`config.mk`:
```
export PLATFORM = asap7
export DESIGN_NAME = regfile_mp
export DESIGN_NICKNAME = d
export VERILOG_FILES = /design/src/rtl/regfile_mp.sv
export SDC_FILE = /design/constraint.sdc
export NUM_CORES = 1
export LEC_CHECK = 0
export BUFFER_PORTS_ARGS = -buffer_cell BUFx2_ASAP7_75t_R
export CORE_MARGIN = 3
export CORE_UTILIZATION = 25
export CORNER = BC
export DETAILED_ROUTE_END_ITERATION = 12
export GPL_TIMING_DRIVEN = 0
export PLACE_DENSITY = 0.4
export SLEW_MARGIN = 20
export SYNTH_ARGS = -nofsm -noshare
export SYNTH_HDL_FRONTEND = slang
export SYNTH_SLANG_ARGS = --single-unit
export TNS_END_PERCENT = 5
```
`constraint.sdc`:
```
# times in ps, capacitances in fF
create_clock -name clk -period 710 [get_ports clk]
set_input_delay 71 -clock clk [delete_from_list [all_inputs] [get_ports clk]]
set_output_delay 71 -clock clk [all_outputs]
set_load 2 [all_outputs]
```
`src/rtl/regfile_mp.sv`:
```
// regfile_mp: multi-port register file with one byte-masked write port and
// two registered read ports sharing a read enable.
// After reset (or on a clr request) a sequencer zeroes every entry, one per
// cycle, while busy is high; reads and writes are only accepted when idle.
// Optional feature macro: REGFILE_BYPASS_EN. When defined, a read that hits
// the address written in the same cycle returns the byte-merged new value;
// when undefined it returns the pre-write contents.
module regfile_mp #(
    parameter int DATA_W   = 32,
    parameter int ADDR_W   = 5,
    parameter int ZERO_REG = 1
) (
    input  logic                  clk,
    input  logic                  rst_n,
    input  logic                  sel_n,
    input  logic                  clr,
    input  logic                  we,
    input  logic [ADDR_W-1:0]     waddr,
    input  logic [DATA_W-1:0]     wdata,
    input  logic [DATA_W/8-1:0]   wstrb,
    input  logic                  re,
    input  logic [ADDR_W-1:0]     raddr_a,
    input  logic [ADDR_W-1:0]     raddr_b,
    output logic [DATA_W-1:0]     rdata_a,
    output logic [DATA_W-1:0]     rdata_b,
    output logic                  rvalid,
    output logic                  busy
);

    localparam int NB    = DATA_W / 8;
    localparam int DEPTH = 1 << ADDR_W;
    localparam logic [ADDR_W-1:0] LAST_ADDR = ADDR_W'(DEPTH - 1);

    typedef enum logic {
        S_CLEAR = 1'b0,
        S_READY = 1'b1
    } state_t;

    state_t              state_q, state_d;
    logic [ADDR_W-1:0]   cnt_q, cnt_d;

    // Storage is never reset; the clear sequencer zeroes it instead.
    logic [DATA_W-1:0]   mem_q [DEPTH];

    logic [DATA_W-1:0]   rdata_a_q, rdata_b_q;
    logic                rvalid_q;

    logic                ready;
    logic                rd_acc;
    logic                wr_acc;
    logic                raddr_a_zero, raddr_b_zero;

    assign ready  = (state_q == S_READY);
    assign rd_acc = ready && !sel_n && re;
    // A write in the same cycle as clr is dropped; address 0 is read-only
    // when it is the hardwired zero entry.
    assign wr_acc = ready && !sel_n && we && !clr &&
                    !((ZERO_REG != 0) && (waddr == '0));

    assign raddr_a_zero = (ZERO_REG != 0) && (raddr_a == '0);
    assign raddr_b_zero = (ZERO_REG != 0) && (raddr_b == '0);

    // Sequencer state and clear counter; reset forces a fresh clear pass.
    always_ff @(posedge clk or negedge rst_n) begin
        if (!rst_n) begin
            state_q <= S_CLEAR;
            cnt_q   <= '0;
        end else begin
            state_q <= state_d;
            cnt_q   <= cnt_d;
        end
    end

    // Next-state: CLEAR walks 0..DEPTH-1 then goes READY; clr (re)starts it.
    always_comb begin
        state_d = state_q;
        cnt_d   = cnt_q;
        case (state_q)
            S_CLEAR: begin
                if (clr) begin
                    cnt_d = '0;
                end else if (cnt_q == LAST_ADDR) begin
                    state_d = S_READY;
                    cnt_d   = '0;
                end else begin
                    cnt_d = cnt_q + ADDR_W'(1);
                end
            end
            S_READY: begin
                if (clr) begin
                    state_d = S_CLEAR;
                    cnt_d   = '0;
                end
            end
            default: begin
                state_d = S_CLEAR;
                cnt_d   = '0;
            end
        endcase
    end

    // Single storage write port, shared between the clearer and user writes.
    logic                mem_we;
    logic [ADDR_W-1:0]   mem_addr;
    logic [DATA_W-1:0]   mem_wdata;
    logic [NB-1:0]       mem_be;

    // Select who owns the write port this cycle.
    always_comb begin
        mem_we    = wr_acc;
        mem_addr  = waddr;
        mem_wdata = wdata;
        mem_be    = wstrb;
        if (state_q == S_CLEAR) begin
            mem_we    = 1'b1;
            mem_addr  = cnt_q;
            mem_wdata = '0;
            mem_be    = '1;
        end
    end

    // Byte-masked storage update.
    always_ff @(posedge clk) begin
        if (mem_we) begin
            for (int b = 0; b < NB; b++) begin
                if (mem_be[b]) begin
                    mem_q[mem_addr][b*8 +: 8] <= mem_wdata[b*8 +: 8];
                end
            end
        end
    end

    logic [DATA_W-1:0] old_a, old_b;
    logic [DATA_W-1:0] fwd_a, fwd_b;
    logic [DATA_W-1:0] rd_a_d, rd_b_d;

    assign old_a = mem_q[raddr_a];
    assign old_b = mem_q[raddr_b];

`ifdef REGFILE_BYPASS_EN
    logic [DATA_W-1:0] merged_a, merged_b;

    genvar gi;
    generate
        for (gi = 0; gi < NB; gi++) begin : g_merge
            assign merged_a[gi*8 +: 8] = wstrb[gi] ? wdata[gi*8 +: 8] : old_a[gi*8 +: 8];
            assign merged_b[gi*8 +: 8] = wstrb[gi] ? wdata[gi*8 +: 8] : old_b[gi*8 +: 8];
        end
    endgenerate

    assign fwd_a = (wr_acc && (waddr == raddr_a)) ? merged_a : old_a;
    assign fwd_b = (wr_acc && (waddr == raddr_b)) ? merged_b : old_b;
`else
    assign fwd_a = old_a;
    assign fwd_b = old_b;
`endif

    assign rd_a_d = raddr_a_zero ? '0 : fwd_a;
    assign rd_b_d = raddr_b_zero ? '0 : fwd_b;

    // Registered read data and one-cycle valid; data holds when no read.
    always_ff @(posedge clk or negedge rst_n) begin
        if (!rst_n) begin
            rdata_a_q <= '0;
            rdata_b_q <= '0;
            rvalid_q  <= 1'b0;
        end else begin
            rvalid_q <= rd_acc;
            if (rd_acc) begin
                rdata_a_q <= rd_a_d;
                rdata_b_q <= rd_b_d;
            end
        end
    end

    assign rdata_a = rdata_a_q;
    assign rdata_b = rdata_b_q;
    assign rvalid  = rvalid_q;
    assign busy    = (state_q == S_CLEAR);

endmodule

```
Yosys cells after proc, flatten, opt, wreduce, memory -nomap -nowiden
Memory sizes are Yosys's and may differ from the RTL's.
Cells that the tools add are included.
{ "totals": {"regBits": 71, "latch_bits": 0, "mem_bits_rw": 1024, "rom_bits": 0, "input_bits": 57, "output_inout_bits": 66, "word_cells": 47, "memories": 1} }
{ "classes": {"n_addsub": 1, "n_mul": 0, "div": 0, "order_cmp": 0, "n_eq_ne": 2, "shifts": 0, "n_mux": 26, "n_bitwise": 1, "reduce_logical": 11} }
{ "memory_table": {"columns": ["name", "words", "word_bits", "read_ports", "rd_ports_with_merged_regs", "write_ports", "line", "source"], "rows": [
  ["mem_q", 32, 32, 2, 0, 1, "43", "logic [DATA_W-1:0] mem_q [DEPTH];"]
]} }
{ "op_table": {"columns": ["op", "n"], "rows": [
  ["$mux W32", 3],
  ["$mux W5", 4],
  ["$mux W1", 16],
  ["$logic_not A5 Y1", 3],
  ["$pmux W5 S2", 1],
  ["$add A5 B1 Y5 const B", 1],
  ["$eq A5 B5 Y1 const B", 1],
  ["$logic_and A1 B1 Y1", 5],
  ["$mux W4", 1],
  ["$logic_not A1 Y1", 3],
  ["$ne A2 B2 Y1 const B", 1],
  ["$pmux W1 S2", 1],
  ["$not A1 Y1", 1]
]} }

Longest topological paths before layout
Gate-level depths: netlist (run 1).
{ "logic_depth": {"ltp_word": 8, "ltp_mapped": 11, "mapped_depth_nobuf": 7} }

Worst setup path after synthesis (run 1)
OpenSTA, ideal clock, no wires.
{ "synth_timing": {"path_type": "in2reg", "from": "in waddr[2]", "to": "mem mem_q[8][13]", "setup_ps": 15.1, "t_arrival_ps": 243.4, "required_ps": 694.9, "slack_ps": 451.5, "path_stages": 10, "n_path_buf": 4, "cell_sequence": "OR5x1 -> AND4x1 -> BUFx6f -> AOI21x1 -> BUFx4f -> OR4x1 -> BUFx3 -> BUFx4f -> NAND2x1 -> OA21x2"} }
{ "synth_via": {"elab_chain_len": 6, "elab_cells_between_ends": 7, "classes_between": "mux: 4; reduce/logical: 3"} }
{ "synth_rtl": {"columns": ["item", "line", "source"], "rows": [
  ["from (decl)", "18", "input logic [ADDR_W-1:0] waddr,"],
  ["$logic_not A5 Y1", "58", "!((ZERO_REG != 0) && (waddr == '0));"],
  ["$logic_not A1 Y1", "58", null],
  ["$logic_and A1 B1 Y1", "57", "assign wr_acc = ready && !sel_n && we && !clr &&"],
  ["$mux W1", "114", "if (state_q == S_CLEAR) begin"],
  ["$mux W1", "124", "if (mem_we) begin"],
  ["$mux W1 (not written as such)", "127", "mem_q[mem_addr][b*8 +: 8] <= mem_wdata[b*8 +: 8];"],
  ["to (decl)", "43", null]
]} }
Several ways; a longest one is shown, not always the timed one.

Worst setup path in the final report (run 1)
{ "layout_timing": {"from": "reg state_q, in the netlist ready", "to": "reg rdata_a_q[9], in the netlist rdata_a[9]"} }
{ "layout_via": {"elab_chain_len": 2} }
{ "layout_rtl": {"columns": ["item", "line", "source"], "rows": [
  ["from (decl)", "39", "state_t state_q, state_d;"],
  ["from (signal assigned)", "69", "state_q <= state_d;"],
  ["$logic_and A1 B1 Y1 (2 in series)", "54", "assign rd_acc = ready && !sel_n && re;"],
  ["via rd_acc", "49", "logic rd_acc;"],
  ["to (signal assigned)", "170", "rdata_a_q <= rd_a_d;"],
  ["to (decl)", "45", "logic [DATA_W-1:0] rdata_a_q, rdata_b_q;"]
]} }
The timed path passes the listed nets, and every way through them passes these cells.
A chain may end at the register's enable or synchronous reset.

==> impl_metrics.json, run 1 <==
{
  "yosys.area.top_type": "DFFHQNx1",
  "grt_pass1_wl_um": 71400,
  "grt.total_usage_pct": 15.2,
  "syn2layout_area_growth_pct": 8.10,
  "placed_area_sq_um": 952,
  "io_buffers": 116,
  "clock_path_buffers": 4,
  "cts.repair.resized": 0,
  "hold_viol": 0,
  "n_antenna_cell": 0,
  "finalCritPeriodShare_pct": 51.1,
  "yosysWarningCount": 1,
  "cts_buffers": 72,
  "drtIter0Drc": 2620,
  "cts_tree": "done",
  "clkPwrFrac_pct": 37.7,
  "maxCapViolCount": 0,
  "via_per_inst": 10.3,
  "dieWidth_um": 66.7,
  "place_ws_ps": 342,
  "crit_type": "flop to flop",
  "switching_power_uw": 1970,
  "intPower_uw": 4790,
  "hpwl_um": 43500,
  "setup_slack_ps": 347,
  "power_density_nw_per_um2": 6790,
  "synth_area_leaders": "DFFHQNx1 (32%), NAND2x1 (14%), OA211x2 (12%), OA21x2 (6.5%), AO21x1 (6.4%)",
  "end_kind": "flop",
  "grt-ovfl-total": 0,
  "drtAntennaViolNets": 0,
  "finalMaxSlewViolations": 0,
  "num_vias": 89780,
  "wl_um": 59500,
  "timing.setup.tns_ps": 0,
  "grt_pass1_vias": 66007,
  "netlist.area_leader.share_pct": 32.4,
  "fmax_mhz": 2760,
  "worst_pin_slew_ps": 183,
  "p_sw_share_pct": 29.1,
  "slew-limit-headroom_pct": 42.8,
  "wl_per_cell_um": 6.84,
  "die_height_um": 66.7,
  "clkSinkCount": 1095,
  "cp.arrival_ps": 442,
  "path_max_fanout": 10,
  "clk_pin_slew_ps": 16,
  "start_util_pct": 25.2,
  "cp-start-kind": "flop",
  "ys_types": 39,
  "synth.avg_cell_area_sq_um": 0.120,
  "core_sq_um": 3650,
  "rsz0062_at_grt": "false",
  "synthCells": 7662,
  "finalNonFillerCells": 8695,
  "p_leak_uw": 0.681,
  "peakVddDrop_v": 0.00240,
  "drive_gt1_share_pct": 35.2,
  "yosysSeqAreaShare_pct": 35.4,
  "route.detailed.drc": 0,
  "clk_latency_ps": 102,
  "place_inst": 8521,
  "dieArea_sq_um": 4450,
  "status": "finished, final reports clean",
  "cts_setup_buffers": 0,
  "power_uw": 6760,
  "syn_area_sq_um": 921,
  "combinationalPowerShare_pct": 20.4,
  "ys_ff_latch": 1095,
  "first_pass_iters": 6,
  "grt_max_degree": 26,
  "setup_viol": 0,
  "ios": 123,
  "pwr-share-seq_pct": 41.9,
  "post-route-min-period_ps": 363,
  "hold_buffers": 49,
  "crit_required_ps": 789,
  "nNetsFinal": 8030,
  "rows": 223,
  "place_congestion": 0.738,
  "clockRootBuffer": "BUFx16f",
  "cts.htree.levels": 3,
  "hold_class": "input port to flop",
  "fin_skew_ps": 11.1,
  "finalInstanceArea_sq_um": 995
}
-- final timing paths --
kind,startpoint,to,slack [ps],cells after the start
setup / recovery,ready,rdata_a[9],347,8
hold / removal,wdata[4],mem_q[29][4],18,5
setup reg to reg,ready,rdata_a[9],347,8
hold reg to reg,mem_q[29][1],mem_q[29][1],36,1
max in group asynchronous,rst_n,rdata_a[24],586,6
min in group asynchronous,rst_n,rdata_b[5],30,5
-- worst max-delay path, stage by stage (launching register included) --
cell and delay [ps]:
DFFASRHQNx1 47, BUFx6f 21, BUFx3 28, OR3x1 42
INVx2 29, AND3x2 52, BUFx2 53, AND3x1 31
AO221x1 16
-- layer usage --
metal | vias up | wire (um) | global-route usage [%] | share of wire (%)
M3 | 10141 | 26000 | 28.7 | 44
M5 | 84 | 2990 | 4.64 | 5.0
M1 | 26428 | - | - | -
M2 | 51721 | 21100 | 32.4 | 35
M6 | 12 | 111 | 0.0331 | 0.19
M4 | 1394 | 9340 | 8.84 | 16
M7 | - | 4 | 0 | 0.0067
-- power by group through the flow --
stage / Combinational, uW / Clock, uW / Sequential [uW]
2_1_floorplan: 960 / 0 / 2860
3_3_place_gp: 1310 / 0 / 2900
3_5_place_dp: 1310 / 0 / 2900
4_1_cts: 1330 / 2540 / 2830
5_1_grt: 1370 / 2610 / 2830
6_report: 1380 / 2550 / 2830
-- metrics by stage --
stage,hold WS [ps],util (%)
after floorplan,34.0,-
after global placement,35.0,26.1
after detailed placement,35.1,26.1
after CTS,0.0855,27.3
after global routing,12.6,27.3
final,18.0,27.3
-- state kept, by name, summed over array words and instances (netlist names) --
| name | count |
|---|---|
| cnt_q | 5 |
| mem_q | 1024 |
| rdata_a | 32 |
| rdata_b | 32 |
| ready | 1 |
| rvalid | 1 |
-- Yosys cell counts --
| cell | n |
|---|---|
| AO21x2 | 19 |
| INVx1 | 681 |
| OR2x2 | 45 |
| OA211x2 | 925 |
| NAND2x2 | 1 |
| DFFASRHQNx1 | 71 |
| BUFx2 | 474 |
| AND2x2 | 117 |
| OAI21x1 | 41 |
| INVx2 | 3 |
| INVx5 | 1 |
| BUFx3 | 166 |
| AOI22x1 | 4 |
| OR3x1 | 174 |
| AND3x2 | 1 |
| AO33x2 | 3 |
| TIEHIx1 | 1 |
| AO32x1 | 48 |
| AOI21x1 | 21 |
| BUFx6f | 114 |
| OA33x2 | 37 |
| OA21x2 | 582 |
| NAND2x1 | 1460 |
| OR5x1 | 4 |
| AND2x4 | 1 |
| AOI221x1 | 1 |
| AO222x2 | 1 |
| DFFHQNx1 | 1024 |
| AO221x1 | 30 |
| OR4x1 | 166 |
| AO21x1 | 673 |
| AND5x1 | 3 |
| BUFx12f | 9 |
| AO22x1 | 2 |
| NOR2x1 | 565 |
| BUFx4f | 35 |
| AND3x1 | 119 |
| AND4x1 | 21 |
| AOI211x1 | 19 |
-- area by class of cell --
class | count | area [sq um]
clock inverters | 22 | 2.61
flip-flops and latches | 1095 | 326
inverters | 685 | 30.1
multi-input cells | 5083 | 493
clock buffers | 103 | 36.7
fillers | 16874 | 2660
plain buffers | 798 | 72.1
repair buffers | 167 | 12.7
tie cells | 71 | 3.11
well taps | 671 | 19.6
-- layout by cell type, fill, tap and decap left out, types with 9 or more instances in the layout --
cell type / count
AO21x1: 673
OAI21x1: 41
AOI211x1: 19
NOR2x1: 565
OR2x2: 45
AND2x2: 117
AO32x1: 48
AND3x1: 119
OA33x2: 37
DFFASRHQNx1: 71
BUFx2: 647
AOI21x1: 21
BUFx3: 167
AO21x2: 19
AO221x1: 30
OA211x2: 925
INVx1: 681
AND4x1: 21
BUFx24: 70
BUFx4f: 43
NAND2x1: 1460
BUFx16f: 11
OR4x1: 166
DFFHQNx1: 1024
INVx3: 9
BUFx12f: 9
OA21x2: 582
BUFx6f: 114
OR3x1: 174
TIEHIx1: 71
-- logic make-up (layout without fill, tap and decap cells) --
kind of cell / Yosys count / after routing / synth area share [%]
buffers and inverters: 1483 / 1775 / 11.1
and+or+nand+nor: 2677 / 2677 / 25.8
DFF: 1095 / 1095 / 35.4
other: 1 / 71 / 0.00475
AOI/OAI and AO/OA: 2406 / 2406 / 27.8
Note: power is estimated with default switching activity, not from simulation.
==> run 2, diff against run 1 <==
- ABC_AREA: unset -> 1
- PLACE_DENSITY: 0.4 -> 0.41
- clock period: 710 -> 331 ps (I/O delays scaled with it)
==> run 2 against run 1 <==
Against the previous run:
- final area is 13% higher
- power rose by 110%
- sequential power increased by 86%
- die area is 11% higher
- critical path type unchanged
- final cell count increased by 12%
- synthesized cell count rose by 10%
- critical path depth is 1 higher
- clock power increased by 120%
- routed wire length rose by 10%
- non-clock buffer count grew 116
- highest routed layer unchanged
- the run now ends with negative setup slack unresolved
- global-route usage is 0.072 points lower
==> impl_metrics.json, run 2 <==
{
  "peakVddDrop_v": 0.00648,
  "nNetsFinal": 9025,
  "ys.flop_type": "DFFHQNx1",
  "setup_slack_ps": -13.9,
  "clkSinkCount": 1095,
  "synth.avg_cell_area_sq_um": 0.122,
  "die_height_um": 70.3,
  "place_congestion": 0.728,
  "fmax_mhz": 2900,
  "synthMostInstantiatedCell": "OAI21x1",
  "n_fill_cell": 18778,
  "m2_usage_pct": 30.1,
  "syn_area_sq_um": 1030,
  "drtAntennaViolNets": 0,
  "largest_reg_flops": 1024,
  "placed_area_sq_um": 1070,
  "cts_buffers": 74,
  "cts.htree.levels": 3,
  "async_reset_ff_share_pct": 6.48,
  "yosysWarningCount": 1,
  "end_kind": "flop",
  "power_density_nw_per_um2": 12600,
  "drtIter0Drc": 1438,
  "wl_um": 65700,
  "via_per_inst": 9.86,
  "path_max_fanout": 10,
  "grt_use_m3_pct": 27.9,
  "cp-start-kind": "flop",
  "cts_tree": "done",
  "hold_viol": 0,
  "route.detailed.drc": 0,
  "hold_end": "mem_q[6][23]",
  "hpwl_um": 49000,
  "cp_slowest_cell": "DFFASRHQNx1",
  "ios": 123,
  "finalInstanceArea_sq_um": 1130,
  "rsz0062_at_grt": "true",
  "r2r-end": "mem_q[25][21]",
  "maxCapViolCount": 0,
  "post-route-min-period_ps": 345,
  "violations": "negative setup slack",
  "syn2layout_area_growth_pct": 9.26,
  "grt_use_m4_pct": 11.0,
  "crit_type": "flop to flop",
  "grt_max_degree": 25,
  "setup_viol": 34,
  "synthTopCellsByCount": "OAI21x1 (1,746), NAND2x1 (1,329), DFFHQNx1 (1,024), AOI21x1 (884), AO21x1 (828)",
  "reg2reg_slack_ps": -14,
  "yosysSeqAreaShare_pct": 31.5,
  "worst_pin_slew_ps": 193,
  "dieWidth_um": 70.3,
  "rows": 237,
  "core_sq_um": 4110,
  "io_buffers": 114,
  "timing.rr.start": "ready",
  "hp-start": "wdata[23]",
  "grt_pass1_vias": 72525,
  "clk_pin_slew_ps": 16,
  "netlist.area_leader.share_pct": 28.9,
  "min_path_cells": 7,
  "hold_class": "input port to flop",
  "busiest_layer": "M2",
  "grt-ovfl-total": 0,
  "status": "complete, but fails checks",
  "slew-limit-headroom_pct": 39.8,
  "n_antenna_cell": 0,
  "fin_util_pct": 27.5,
  "clock_path_buffers": 4,
  "dieArea_sq_um": 4940,
  "clk_latency_ps": 104,
  "fin_skew_ps": 10.3,
  "final_common_cell": "OAI21x1",
  "worstPathCellList": "BUFx6f -> OAI21x1 -> INVx2 -> NAND2x2 -> NOR2x1 -> BUFx3 -> NAND2x2 -> NAND2x1 -> OAI21x1",
  "ys_ff_latch": 1095,
  "rr_worst_depth": 9,
  "p_leak_uw": 0.706,
  "finalCritPeriodShare_pct": 104,
  "cp.arrival_ps": 427,
  "whs_ps": 17.6,
  "clockRootBuffer": "BUFx16f",
  "wl_per_cell_um": 6.75,
  "yosys.area.top_type": "DFFHQNx1",
  "mostFrequentLayoutCells": "OAI21x1 (1,746), NAND2x1 (1,310), DFFHQNx1 (1,024), AOI21x1 (884), BUFx2 (850)",
  "cp_slowest_stage_delay_ps": 57,
  "start_util_pct": 25.1,
  "synthCells": 8463,
  "top_register": "mem_q",
  "finalMaxSlewViolations": 0,
  "ys_types": 35,
  "crit_required_ps": 413,
  "num_vias": 95932,
  "grt.total_usage_pct": 15.1,
  "first_pass_iters": 7,
  "grt_pass1_wl_um": 78800,
  "drive_gt1_share_pct": 18.5,
  "synth_area_leaders": "DFFHQNx1 (29%), OAI21x1 (20%), NAND2x1 (11%), AOI21x1 (10%), AO21x1 (7.0%)"
}
## run 2: worst max path at each step
| stage | start | to | slack [ps] | cells past startpoint |
|---|---|---|---|---|
| finish | ready | mem_q[25][21] | -14 | 9 |
| global route | ready | mem_q[29][14] | -13 | 9 |
| CTS | ready | mem_q[28][22] | -17 | 10 |
| detailed placement | ready | mem_q[0][1] | -42 | 7 |
| global placement | ready | mem_q[0][1] | -43 | 7 |
| floorplan | ready | mem_q[13][21] | 69 | 9 |
## run 2: cell type report
class	instances	area (sq um)	share of cell area, %
well taps	713	20.8	1.84
inverters	699	30.7	2.72
plain buffers	722	61.7	5.47
clock inverters	18	2.57	0.227
tie cells	71	3.11	0.275
repair buffers	359	28.5	2.52
multi-input cells	5946	617	54.7
flip-flops and latches	1095	326	28.9
clock buffers	106	38.1	3.38
## run 2: per-layer routing
metal / vias up / wire length (um)
M1: 28833 / -
M2: 55683 / 21900
M3: 9680 / 28300
M4: 1608 / 11100
M5: 116 / 4090
M6: 12 / 230
M7: - / 7
## run 2: kinds of logic (layout without fill, tap and decap cells)
| group | after synthesis | in the layout | synth area share, % |
|---|---|---|---|
| flops | 1095 | 1095 | 31.5 |
| other cells | 1 | 71 | 0.00424 |
| simple gates | 2207 | 2207 | 19.7 |
| compound gates | 3738 | 3738 | 39.9 |
| buf+inv | 1421 | 1904 | 8.85 |
| xor+xnor | 1 | 1 | 0.0155 |
## run 2: metrics by stage
stage / setup TNS [ps] / std cells / worst slack [ps] / power, uW
after global placement: -4348 / 9360 / -42.9 / 8440
final: -168 / 9729 / -13.9 / 14200
after CTS: -274 / 9688 / -16.6 / 14000
after global routing: -212 / 9729 / -12.7 / 14300
after detailed placement: -4497 / 9362 / -41.9 / 8450
after floorplan: 0 / 8533 / 69.1 / 7480
## run 2: report_power, final
group / leakage (uW) / internal (uW) / switching, uW
registers: 0.163 / 5080 / 186
logic: 0.502 / 962 / 2330
clock network: 0.0406 / 3480 / 2220
total: 0.706 / 9510 / 4730
## run 2: worst max-delay path, delay by kind of cell, from the launching register on
family / cells / cell delay, ps
DFF: 1 / 57
AOI/OAI and AO/OA: 2 / 31
and+or+nand+nor: 4 / 127
buffers and inverters: 3 / 70
## run 2: repair_timing
action	4_1_cts	5_1_grt
hold buffers	196	0
endpoints found under the setup margin	460	437
hold endpoints to repair	947	0
gates resized for setup	48	27
setup buffers	6	41
pin swaps	14	21
